**src/rtl/evm_pkg.sv**
```systemverilog
// Shared types and constants for the electronic voting controller.
// Holds the controller state encoding, default sizing and tally saturation helper.
package evm_pkg;

   localparam int N_CAND_DEF = 4;
   localparam int CNT_W_DEF  = 4;

   typedef enum logic [2:0] {
      S_CLEAR   = 3'd0,
      S_IDLE    = 3'd1,
      S_ARMED   = 3'd2,
      S_WRITE   = 3'd3,
      S_ACK     = 3'd4,
      S_RELEASE = 3'd5,
      S_CLOSED  = 3'd6
   } state_t;

   function automatic int unsigned sat_max(input int unsigned width);
      return (32'd1 << width) - 32'd1;
   endfunction

   localparam int unsigned SAT_MAX = sat_max(CNT_W_DEF);

endpackage

```
**src/rtl/memory_block_4bit.sv**
```systemverilog
// Single tally register: loads data_in on a clock edge with write_enable high.
// Deliberately has no reset; the controller clears it with an explicit write.
module memory_block_4bit #(
   parameter int W = 4
) (
   input  logic         clk,
   input  logic         write_enable,
   input  logic [W-1:0] data_in,
   output logic [W-1:0] data_out
);

   always_ff @(posedge clk) begin
      if (write_enable) begin
         data_out <= data_in;
      end
   end

endmodule

```
**src/rtl/vote_controller.sv**
```systemverilog
// Ballot sequencing controller: arms one vote per ballot_en edge, records a
// single one-hot button press into saturating per-candidate tallies.
module vote_controller
   import evm_pkg::*;
#(
   parameter int N_CAND = N_CAND_DEF,
   parameter int CNT_W  = CNT_W_DEF
) (
   input  logic                      clk,
   input  logic                      reset,
   input  logic                      ballot_en,
   input  logic                      close_poll,
   input  logic [N_CAND-1:0]         btn,
   input  logic [$clog2(N_CAND)-1:0] rd_sel,
   output logic                      ready,
   output logic                      busy,
   output logic                      vote_done,
   output logic                      vote_err,
   output logic                      overflow,
   output logic                      poll_closed,
   output logic [CNT_W-1:0]          rd_count
);

   localparam int               SEL_W     = $clog2(N_CAND);
   localparam logic [CNT_W-1:0] TALLY_MAX = CNT_W'(sat_max(CNT_W));

   state_t             state;
   state_t             state_n;
   logic               ballot_prev;
   logic [SEL_W-1:0]   sel_idx;
   logic [SEL_W-1:0]   btn_idx;
   logic               btn_onehot;
   logic               btn_multi;
   logic               sel_full;
   logic               vote_err_r;
   logic               overflow_r;
   logic [CNT_W-1:0]   tally [N_CAND];
   logic [CNT_W-1:0]   wr_data;
   logic [N_CAND-1:0]  wr_en;

   assign btn_onehot = $onehot(btn);
   assign btn_multi  = (btn != '0) && !btn_onehot;
   assign sel_full   = (tally[sel_idx] == TALLY_MAX);

   always_comb begin
      btn_idx = '0;
      for (int i = 0; i < N_CAND; i++) begin
         if (btn[i]) begin
            btn_idx = SEL_W'(i);
         end
      end
   end

   always_comb begin
      state_n = state;
      case (state)
         S_CLEAR:   state_n = S_IDLE;
         S_IDLE: begin
            if (close_poll) begin
               state_n = S_CLOSED;
            end else if (ballot_en && !ballot_prev) begin
               state_n = S_ARMED;
            end
         end
         S_ARMED: begin
            if (btn_onehot) begin
               state_n = S_WRITE;
            end
         end
         S_WRITE:   state_n = S_ACK;
         S_ACK:     state_n = S_RELEASE;
         S_RELEASE: begin
            if (btn == '0) begin
               state_n = S_IDLE;
            end
         end
         S_CLOSED:  state_n = S_CLOSED;
         default:   state_n = S_CLEAR;
      endcase
   end

   always_ff @(posedge clk or posedge reset) begin
      if (reset) begin
         state       <= S_CLEAR;
         ballot_prev <= 1'b0;
         sel_idx     <= '0;
         vote_err_r  <= 1'b0;
         overflow_r  <= 1'b0;
      end else begin
         state       <= state_n;
         ballot_prev <= ballot_en;
         vote_err_r  <= (state == S_ARMED) && btn_multi;
         if ((state == S_ARMED) && btn_onehot) begin
            sel_idx <= btn_idx;
         end
         if ((state == S_WRITE) && sel_full) begin
            overflow_r <= 1'b1;
         end
      end
   end

   // CLEAR broadcasts zero to every block; WRITE touches only the latched one.
   always_comb begin
      wr_data = (state == S_CLEAR) ? '0 : tally[sel_idx] + 1'b1;
      for (int i = 0; i < N_CAND; i++) begin
         wr_en[i] = (state == S_CLEAR) ||
                    ((state == S_WRITE) && !sel_full && (sel_idx == SEL_W'(i)));
      end
   end

   generate
      for (genvar g = 0; g < N_CAND; g++) begin : g_tally
         memory_block_4bit #(
            .W (CNT_W)
         ) u_blk (
            .clk          (clk),
            .write_enable (wr_en[g]),
            .data_in      (wr_data),
            .data_out     (tally[g])
         );
      end
   endgenerate

   assign ready       = (state == S_ARMED);
   assign busy        = (state == S_CLEAR) || (state == S_WRITE) ||
                        (state == S_ACK)   || (state == S_RELEASE);
   assign vote_done   = (state == S_ACK);
   assign vote_err    = vote_err_r;
   assign overflow    = overflow_r;
   assign poll_closed = (state == S_CLOSED);
   assign rd_count    = poll_closed ? tally[rd_sel] : '0;

endmodule

```
**config.mk**
```make
export PLATFORM = ihp-sg13g2
export DESIGN_NAME = vote_controller
export DESIGN_NICKNAME = d
export VERILOG_FILES = /design/src/rtl/evm_pkg.sv /design/src/rtl/memory_block_4bit.sv /design/src/rtl/vote_controller.sv
export SDC_FILE = /design/constraint.sdc
export NUM_CORES = 1
export LEC_CHECK = 0
export ABC_AREA = 1
export BUFFER_PORTS_ARGS = -buffer_cell sg13g2_buf_2
export CORE_MARGIN = 20
export CORE_UTILIZATION = 53
export CTS_BUF_LIST = sg13g2_buf_4 sg13g2_buf_8
export DETAILED_ROUTE_END_ITERATION = 8
export PLACE_DENSITY_LB_ADDON = 0.08
export SYNTH_ARGS = -nofsm -noshare
export SYNTH_HDL_FRONTEND = slang
export SYNTH_SLANG_ARGS = --single-unit
export TNS_END_PERCENT = 1
```
**constraint.sdc**
```tcl
create_clock -name clk -period 3 [get_ports clk]
set_clock_uncertainty 0.05 [all_clocks]
set_input_delay 0.15 -clock clk [delete_from_list [all_inputs] [get_ports clk]]
set_output_delay 0.15 -clock clk [all_outputs]
set_load 0.005 [all_outputs]
```
Yosys cells after proc, flatten, opt, wreduce, memory -nomap -nowiden

Cells that the tools add are included.

Eq/ne operators: 14
Add/sub/neg operators: 4
Reduce and logical (&&, ||, !) cells: 25
Muxes and demuxes: 16
$lt $le $gt $ge: 2
Bitwise logic cells: 2

Operators by type and width:

| operator              | count |
|---|---|
| $mux W4               | 6 |
| $pmux W3 S7           | 1 |
| $bmux W4 S2           | 2 |
| $mux W3               | 4 |
| $logic_and A1 B1 Y1   | 10 |
| $eq A3 B3 Y1 const B  | 3 |
| $logic_or A1 B1 Y1    | 7 |
| $eq A3 B1 Y1 const B  | 2 |
| $eq A3 B2 Y1 const B  | 2 |
| $ge A3 B3 Y1 const B  | 2 |
| $not A2 Y3            | 2 |
| $add A1 B1 Y2         | 2 |
| $add A4 B1 Y4 const B | 1 |
| $eq A2 B2 Y1 const B  | 2 |
| $eq A4 B4 Y1 const B  | 1 |
| $logic_not A4 Y1      | 1 |
| $mux W2               | 2 |
| $reduce_bool A4 Y1    | 1 |
| $add A2 B2 Y3         | 1 |
| $logic_not A1 Y1      | 3 |
| $logic_not A3 Y1      | 1 |
| $ne A3 B3 Y1 const B  | 1 |
| $reduce_and A3 Y1     | 1 |
| $eq A2 B1 Y1 const B  | 1 |
| other kinds (4)       | 4 |

Bits of input ports: 10
Bits in registers: 24
Logic and storage cells: 72
Output and inout port bits: 10

Logic depth before layout (Yosys ltp)

Gate-level depths: netlist (run 1).

Depth after elaboration: 9
Depth in mapped cells: 11
Gate-level depth less buffers: 10

Modules after synthesis

A second synthesis (run 1) with hierarchy kept.

Cells, all modules: 211
Area, all modules: 2821.4 sq um

Modules (own cells, without submodules):

| module            | area an instance (sq um) | cells an instance | seq. area each (sq um) | instances |
|---|---|---|---|---|
| vote_controller   | 1500.5                   | 139               | 391.9                  | 1 |
| memory_block_4bit | 330.2                    | 18                | 196.0                  | 4 |

Worst setup path before layout (run 1)

OpenSTA, ideal clock, no wires.

Kind: register to register
Start: register sel_idx[0]
End: register g_tally[0].u_blk.data_out[3]
Data required time: 2.829 ns
Data arrival time: 0.984 ns
Library setup time: 0.121 ns
Path buffers: 1
Setup slack: 1.845 ns
Cell stages (with the launch flop): 12
Period minus slack after synthesis: 1.155 ns
Path through: dfrbpq_1 buf_16 nor2_2 nand2_1 nand2_1 nor2_2 nor2_2 nand3_1 nand3_1 inv_2 nand2_1 nand2_1

Longest elaborated chain between the ends: 9
Elaborated cells between the ends (all ways): 12
Those cells by class: 1 x add/sub; 1 x eq/ne; 4 x mux; 1 x bitwise; 5 x reduce/logical

RTL lines:

| what                                                  | line                    | source |
|---|---|---|
| from (decl)                                           | vote_controller.sv:30   | `logic [SEL_W-1:0] sel_idx;` |
| from (signal assigned)                                | vote_controller.sv:94   | `sel_idx <= btn_idx;` |
| branches (longest 9 deep; another with $add A4 B1 Y4) | -                       |  |
| to (signal assigned)                                  | memory_block_4bit.sv:14 | `data_out <= data_in;` |
| to (decl)                                             | memory_block_4bit.sv:9  | `output logic [W-1:0] data_out` |

Several ways; the timed one is not identified. The select of a mux whose other input is x is not followed.
A chain may end at the register's enable or synchronous reset.

Final worst setup path (run 1)

Start: register sel_idx[0]
End: register g_tally[3].u_blk.data_out[3]

Longest elaborated chain between the ends: 9
Elaborated cells between the ends (all ways): 12
Those cells by class: 1 x add/sub; 2 x eq/ne; 4 x mux; 1 x bitwise; 4 x reduce/logical

RTL lines:

| what                                                  | line |
|---|---|
| branches (longest 9 deep; another with $add A4 B1 Y4) | - |
| to (signal assigned)                                  | memory_block_4bit.sv:14 |
| to (decl)                                             | memory_block_4bit.sv:9 |

Several ways; the timed one is not identified. The select of a mux whose other input is x is not followed.

==> out/results.tsv, run 1 <==
metric	value	unit
antenna_left	0	
synthFlopType	dfrbpq_1	
ir_drop	2.47	mV
relSlewSlack	0.846	
drv_fanout	0	
start_kind	flip-flop	
yosysWarnings	1	
ios	20	
synth.cell_area	2640	sq um
grt_antenna_before_repair	0	
rows	17	
h-tree-depth	2	
seq_area_frac_synth	0.445	
path_clk_slew	0.04	ns
drv_cap	0	
critPathMaxStageDelay	0.26	ns
tapCellCount	0	
rsz0062_at_grt	false	
hold_violations	0	
holdCritStartpoint	btn[3]	
crit_fanout	6	
setup_tns	0	ns
grt_pass1_vias	1404	
synth-seq-cells	24	
finalSetupViolations	0	
r2r-start	sel_idx[0]$_DFFE_PP0P_	
synth_compound_area_frac	0.100	
grt_use_total	0.0603	
fin_nets	257	
dieArea	12200	sq um
synth_top_area_cell	dfrbpq_1	
drc	0	
whs_path_depth	3	
avgSynthCellArea	13.0	sq um
ctsRootBufferMaster	buf_4	
cts_tree	built	
cp_cell_sequence	buf_1, nor2_2, nand2_1, nand2_1, nor2_2, nor2_2, nand3_1, nand3_1, inv_2, nand2_1, nand2_1	
synth_cell_types	20	
power_density	194	nW/um^2
hold_class	input pin to flip-flop	
path_buf_inv	2	
final_common_cell	nand2_1	
clock_latency	0.20	ns
layout-drive-gt1-share	0.135	
min_to	sel_idx[0]$_DFFE_PP0P_	
dieWidth	111	um
layout_common_cells	53 x nand2_1, 30 x nand3_1, 24 x dfrbpq_1	
yosysTopAreaCellShare	0.445	
cp-end-kind	flip-flop	
clk_path_buf_depth	2	
fmax	0.679	GHz
viasPerCell	5.64	
port_buffers	19	
r2r_cells	11	
initial_core_util	0.587	
r2r-end	g_tally[3].u_blk.data_out[3]$_DFFE_PP_	
crit_path_top_delay_cell	nand3_1	
synth-simple-area-share	0.376	
synthTopCellsByArea	dfrbpq_1 44%, nand2_1 15%, nand3_1 10%	
synth_comb_area_leader	simple AND/OR/NAND/NOR gates	
grt_max_degree	9	
routed_wl	5010	um
p_leak	108	nW
diodes	0	
rrSetupSlack	1.53	ns
criticalPathCategory	flip-flop to flip-flop	
synthCells	203	
gp_congestion	0.475	
path_common_cell	nand2_1	
muxShareOfSynthArea	0	
outcome	completed	
cts.sinks	24	
route.vias.total	1383	
overflow	0	
fp.dieH	111	um
arrival	1.50	ns
dpl.hpwl	4160	um
fin_crit_sh	0.491	
synthXorXnorAreaFrac	0	
grt_pass1_wl	8150	um
required	3.03	ns
drt_iter0_drc	68	
drt-wirelength-per-cell	20.4	um
period_minus_slack	1.47	ns
tightest_slew	0.387	ns
post-cts-setup-buffer-count	0	
drt_first_pass_iters	4	
syn_to_final_growth	13.1	%
report.final.slew_viol_count	0	
path_delay_family	simple AND/OR/NAND/NOR gates	
cts_buffers	5	
final_util	0.664	
core_area	4500	sq um
## worst min-delay path, delay by kind of cell
kind,cells,cell delay [ns]
buffers and inverters,1,0.07
AOI/OAI and AO/OA,2,0.12
## per-layer routing
layer   track usage  vias up  wire length (um)  share of wire
Metal5            0        -                 0              0
Metal4      0.00431        0               179          0.036
Metal3       0.0967       33              2210           0.44
Metal2        0.147      599              2620           0.52
Metal1            -      751                 -              -
## final cells by class
| cell class | instances | area [sq um] |
|---|---|---|
| multi-input cells | 150 | 1260 |
| repair buffers | 24 | 218 |
| inverters | 26 | 149 |
| fillers | 232 | 1510 |
| flip-flops and latches | 24 | 1180 |
| clock buffers | 5 | 72.6 |
| tie cells | 16 | 116 |
## power by group
group | switching [W] | internal [W] | total (W)
registers | 0.0000000843 | 0.000428 | 0.000428
logic | 0.0000137 | 0.00000943 | 0.0000231
clock network | 0.0000669 | 0.0000614 | 0.000128
total | 0.0000807 | 0.000499 | 0.000579
## timing repair
item,CTS,global route
resized for setup,0,0
hold buffers,1,0
hold endpoints to repair,1,0
endpoints found under the setup margin,0,0
## logic make-up after synthesis
kind of cell	count (synthesis)
simple gates	121
compound gates	29
buf+inv	28
flops	24
other cells	1
## metrics by stage
stage	hold slack [ns]	total power [W]	worst slack, ns	area [sq um]	std cells
floorplan	0.132	0.000445	1.85	2750	218
global placement	0.199	0.000454	1.63	2900	239
detailed placement	0.199	0.000455	1.57	2900	239
CTS	0.117	0.000582	1.55	2990	245
global route	0.121	0.000598	1.38	2990	245
finish	0.126	0.000579	1.53	2990	245
## cells in the mapped netlist, types with 2 or more instances
| master | n |
|---|---|
| nand3_1 | 30 |
| dfrbpq_1 | 24 |
| nand2_1 | 53 |
| nor2_1 | 12 |
| a21oi_1 | 18 |
| nand2b_1 | 6 |
| nor2_2 | 4 |
| o21ai_1 | 10 |
| inv_1 | 22 |
| and2_1 | 2 |
| nor3_1 | 10 |
| inv_2 | 4 |
## state kept, by name, indices dropped and copies added (netlist names)
register and cells:
sel_idx 2, overflow 1, vote_err 1, ballot_prev 1, g_tally.u_blk.data_out 16, state 3
## how the worst max path moves through the flow
stage	from	end	cells after the start
after floorplan	sel_idx[0]$_DFFE_PP0P_	g_tally[0].u_blk.data_out[3]$_DFFE_PP_	11
after global placement	state[1]$_DFFE_PP0P_	g_tally[1].u_blk.data_out[3]$_DFFE_PP_	6
after detailed placement	state[1]$_DFFE_PP0P_	g_tally[3].u_blk.data_out[1]$_DFFE_PP_	6
after CTS	state[1]$_DFFE_PP0P_	g_tally[3].u_blk.data_out[1]$_DFFE_PP_	6
after global routing	sel_idx[0]$_DFFE_PP0P_	g_tally[3].u_blk.data_out[2]$_DFFE_PP_	11
final	sel_idx[0]$_DFFE_PP0P_	g_tally[3].u_blk.data_out[3]$_DFFE_PP_	11
No activity file was read; power rests on OpenSTA's default activity.
==> run 2: changes to the inputs <==
- clock period: 3 -> 1.33 ns (I/O delays scaled with it)
==> run 2 against run 1 <==
  * Clock power rose by 130%
  * Highest routed layer is now Metal5
  * Sequential cell count stayed put
  * Non-clock buffer count is 15 higher
  * Via count rose by 5.6%
  * Fmax up 11%
  * Critical path depth is 1 lower
  * Worst setup slack worse by 1.5 ns
  * Hold slack worse by 0.10 ns
  * Combinational power up 120%
  * Sequential power rose by 130%
==> out/results.tsv, run 2 (synthesis gave the netlist of run 1 again) <==
metric	value	unit
clk_path_buf_depth	2	
diodes	0	
dpl.hpwl	4200	um
cp_cell_sequence	buf_1, nand3_1, nand2_1, nor2_2, nor2_2, nand3_1, nand3_1, buf_2, nand3_1, nand2_1	
path_common_cell	nand3_1	
fin_crit_sh	1.00	
critPathMaxStageDelay	0.23	ns
clkPwrFrac	0.221	
overflow	0	
p_sw	0.000181	W
ios	20	
ir_drop	3.81	mV
drt_first_pass_iters	4	
grt_use_total	0.0609	
drt_iter0_drc	110	
finalSetupViolations	0	
layout_common_cells	49 x nand2_1, 30 x nand3_1, 22 x dfrbpq_1	
p_leak	95.6	nW
cts_tree	built	
final_common_cell	nand2_1	
drc	0	
drv_fanout	0	
cts_buffers	5	
holdCritStartpoint	btn[3]	
dieArea	12200	sq um
drt-wirelength-per-cell	20.5	um
internal_power	0.00112	W
whs	0.0244	ns
core_area	4500	sq um
outcome	completed	
seqPwrFrac	0.739	
grt_antenna_before_repair	0	
relSlewSlack	0.862	
grt_max_degree	9	
crit_path_top_delay_cell	dfrbpq_2	
dieWidth	111	um
h-tree-depth	2	
cp-startpoint	sel_idx[1]$_DFFE_PP0P_	
combPwrFrac	0.040	
cp.depth	10	
whs_path_depth	3	
required	1.36	ns
path_buf_inv	2	
tapCellCount	0	
setup_tns	0	ns
route.vias.total	1460	
cp-end-kind	flip-flop	
path_clk_slew	0.04	ns
grt_pass1_vias	1441	
syn_to_final_growth	20.0	%
r2r-start	sel_idx[1]$_DFFE_PP0P_	
grt_pass1_wl	8370	um
fin_nets	272	
tightest_slew	0.346	ns
layout-drive-gt1-share	0.192	
clock_latency	0.20	ns
period_minus_slack	1.33	ns
cts.sinks	24	
start_kind	flip-flop	
ctsRootBufferMaster	buf_4	
fp.dieH	111	um
initial_core_util	0.587	
port_buffers	19	
power_density	412	nW/um^2
arrival	1.36	ns
rsz0062_at_grt	true	
fmax	0.752	GHz
criticalPathCategory	flip-flop to flip-flop	
drv_cap	0	
antenna_left	0	
hold_class	input pin to flip-flop	
r2r_cells	10	
path_delay_family	simple AND/OR/NAND/NOR gates	
reg.largest.list	g_tally.u_blk.data_out: 16 flops, state: 3 flops, sel_idx: 2 flops	
largest-register	g_tally.u_blk.data_out	
gp_congestion	0.473	
hold_violations	0	
viasPerCell	5.62	
routed_wl	5340	um
largest_reg_flops	16	
report.final.slew_viol_count	0	
crit_fanout	7	
rows	17	
switching_share	0.139	
## run 2: changes by cell type in the layout (fill, tap and decap cells not counted), sizes merged
| cell | previous run | this run |
|---|---|---|
| buf | 28 | 43 |
## run 2: worst paths after layout
kind,slack (ns),endpoint
setup reg to reg,0.0004,g_tally[1].u_blk.data_out[0]$_DFFE_PP_
hold / removal,0.02,sel_idx[0]$_DFFE_PP0P_
hold reg to reg,0.25,overflow$_DFFE_PP0P_
setup / recovery,0.0004,g_tally[1].u_blk.data_out[0]$_DFFE_PP_
max in group asynchronous,0.99,state[0]$_DFFE_PP0P_
min in group asynchronous,0.22,sel_idx[0]$_DFFE_PP0P_
## run 2: metal layers
layer / wire length (um) / track usage
Metal2: 2870 / 0.156
Metal5: 8 / 0
Metal3: 2180 / 0.0935
Metal4: 278 / 0.00235
## run 2: cell type report
class,count,area (sq um)
Clock buffer,5,72.6
Tie cell,16,116
Multi-Input combinational cell,150,1300
Sequential cell,24,1180
Timing Repair Buffer,39,347
Inverter,26,152
Fill cell,238,1330
## run 2: timing repair
| item | in CTS | in global routing |
|---|---|---|
| setup endpoints to repair | 16 | 17 |
| pin swaps | 2 | 9 |
| hold buffers | 1 | 0 |
| setup buffers | 3 | 6 |
| resized for setup | 1 | 13 |
| endpoints found under the hold margin | 1 | 0 |
## run 2: per-stage QoR
step	cells	power, W	utilization	setup WS [ns]	instance area [sq um]
5_1_grt	260	0.00134	0.704	-0.0713	3170
3_5_place_dp	245	0.00103	0.658	-0.0549	2960
6_report	260	0.00131	0.704	0.000414	3170
4_1_cts	254	0.00131	0.683	0.00351	3080
2_1_floorplan	218	0.00100	-	0.175	2750
3_3_place_gp	245	0.00102	0.658	0.0180	2960
## run 2: tightest hold or removal path: cells and delay by family
family	cells	cell delay (ns)
AOI/OAI and AO/OA	2	0.10
buffers and inverters	1	0.07
## run 2: power groups by stage
stage | registers (W) | logic, W | clock network (W)
after detailed placement | 0.000977 | 0.0000486 | 0
after CTS | 0.000965 | 0.0000507 | 0.000299
after global routing | 0.000964 | 0.0000583 | 0.000319
after global placement | 0.000977 | 0.0000465 | 0
final | 0.000965 | 0.0000516 | 0.000289
after floorplan | 0.000977 | 0.0000256 | 0
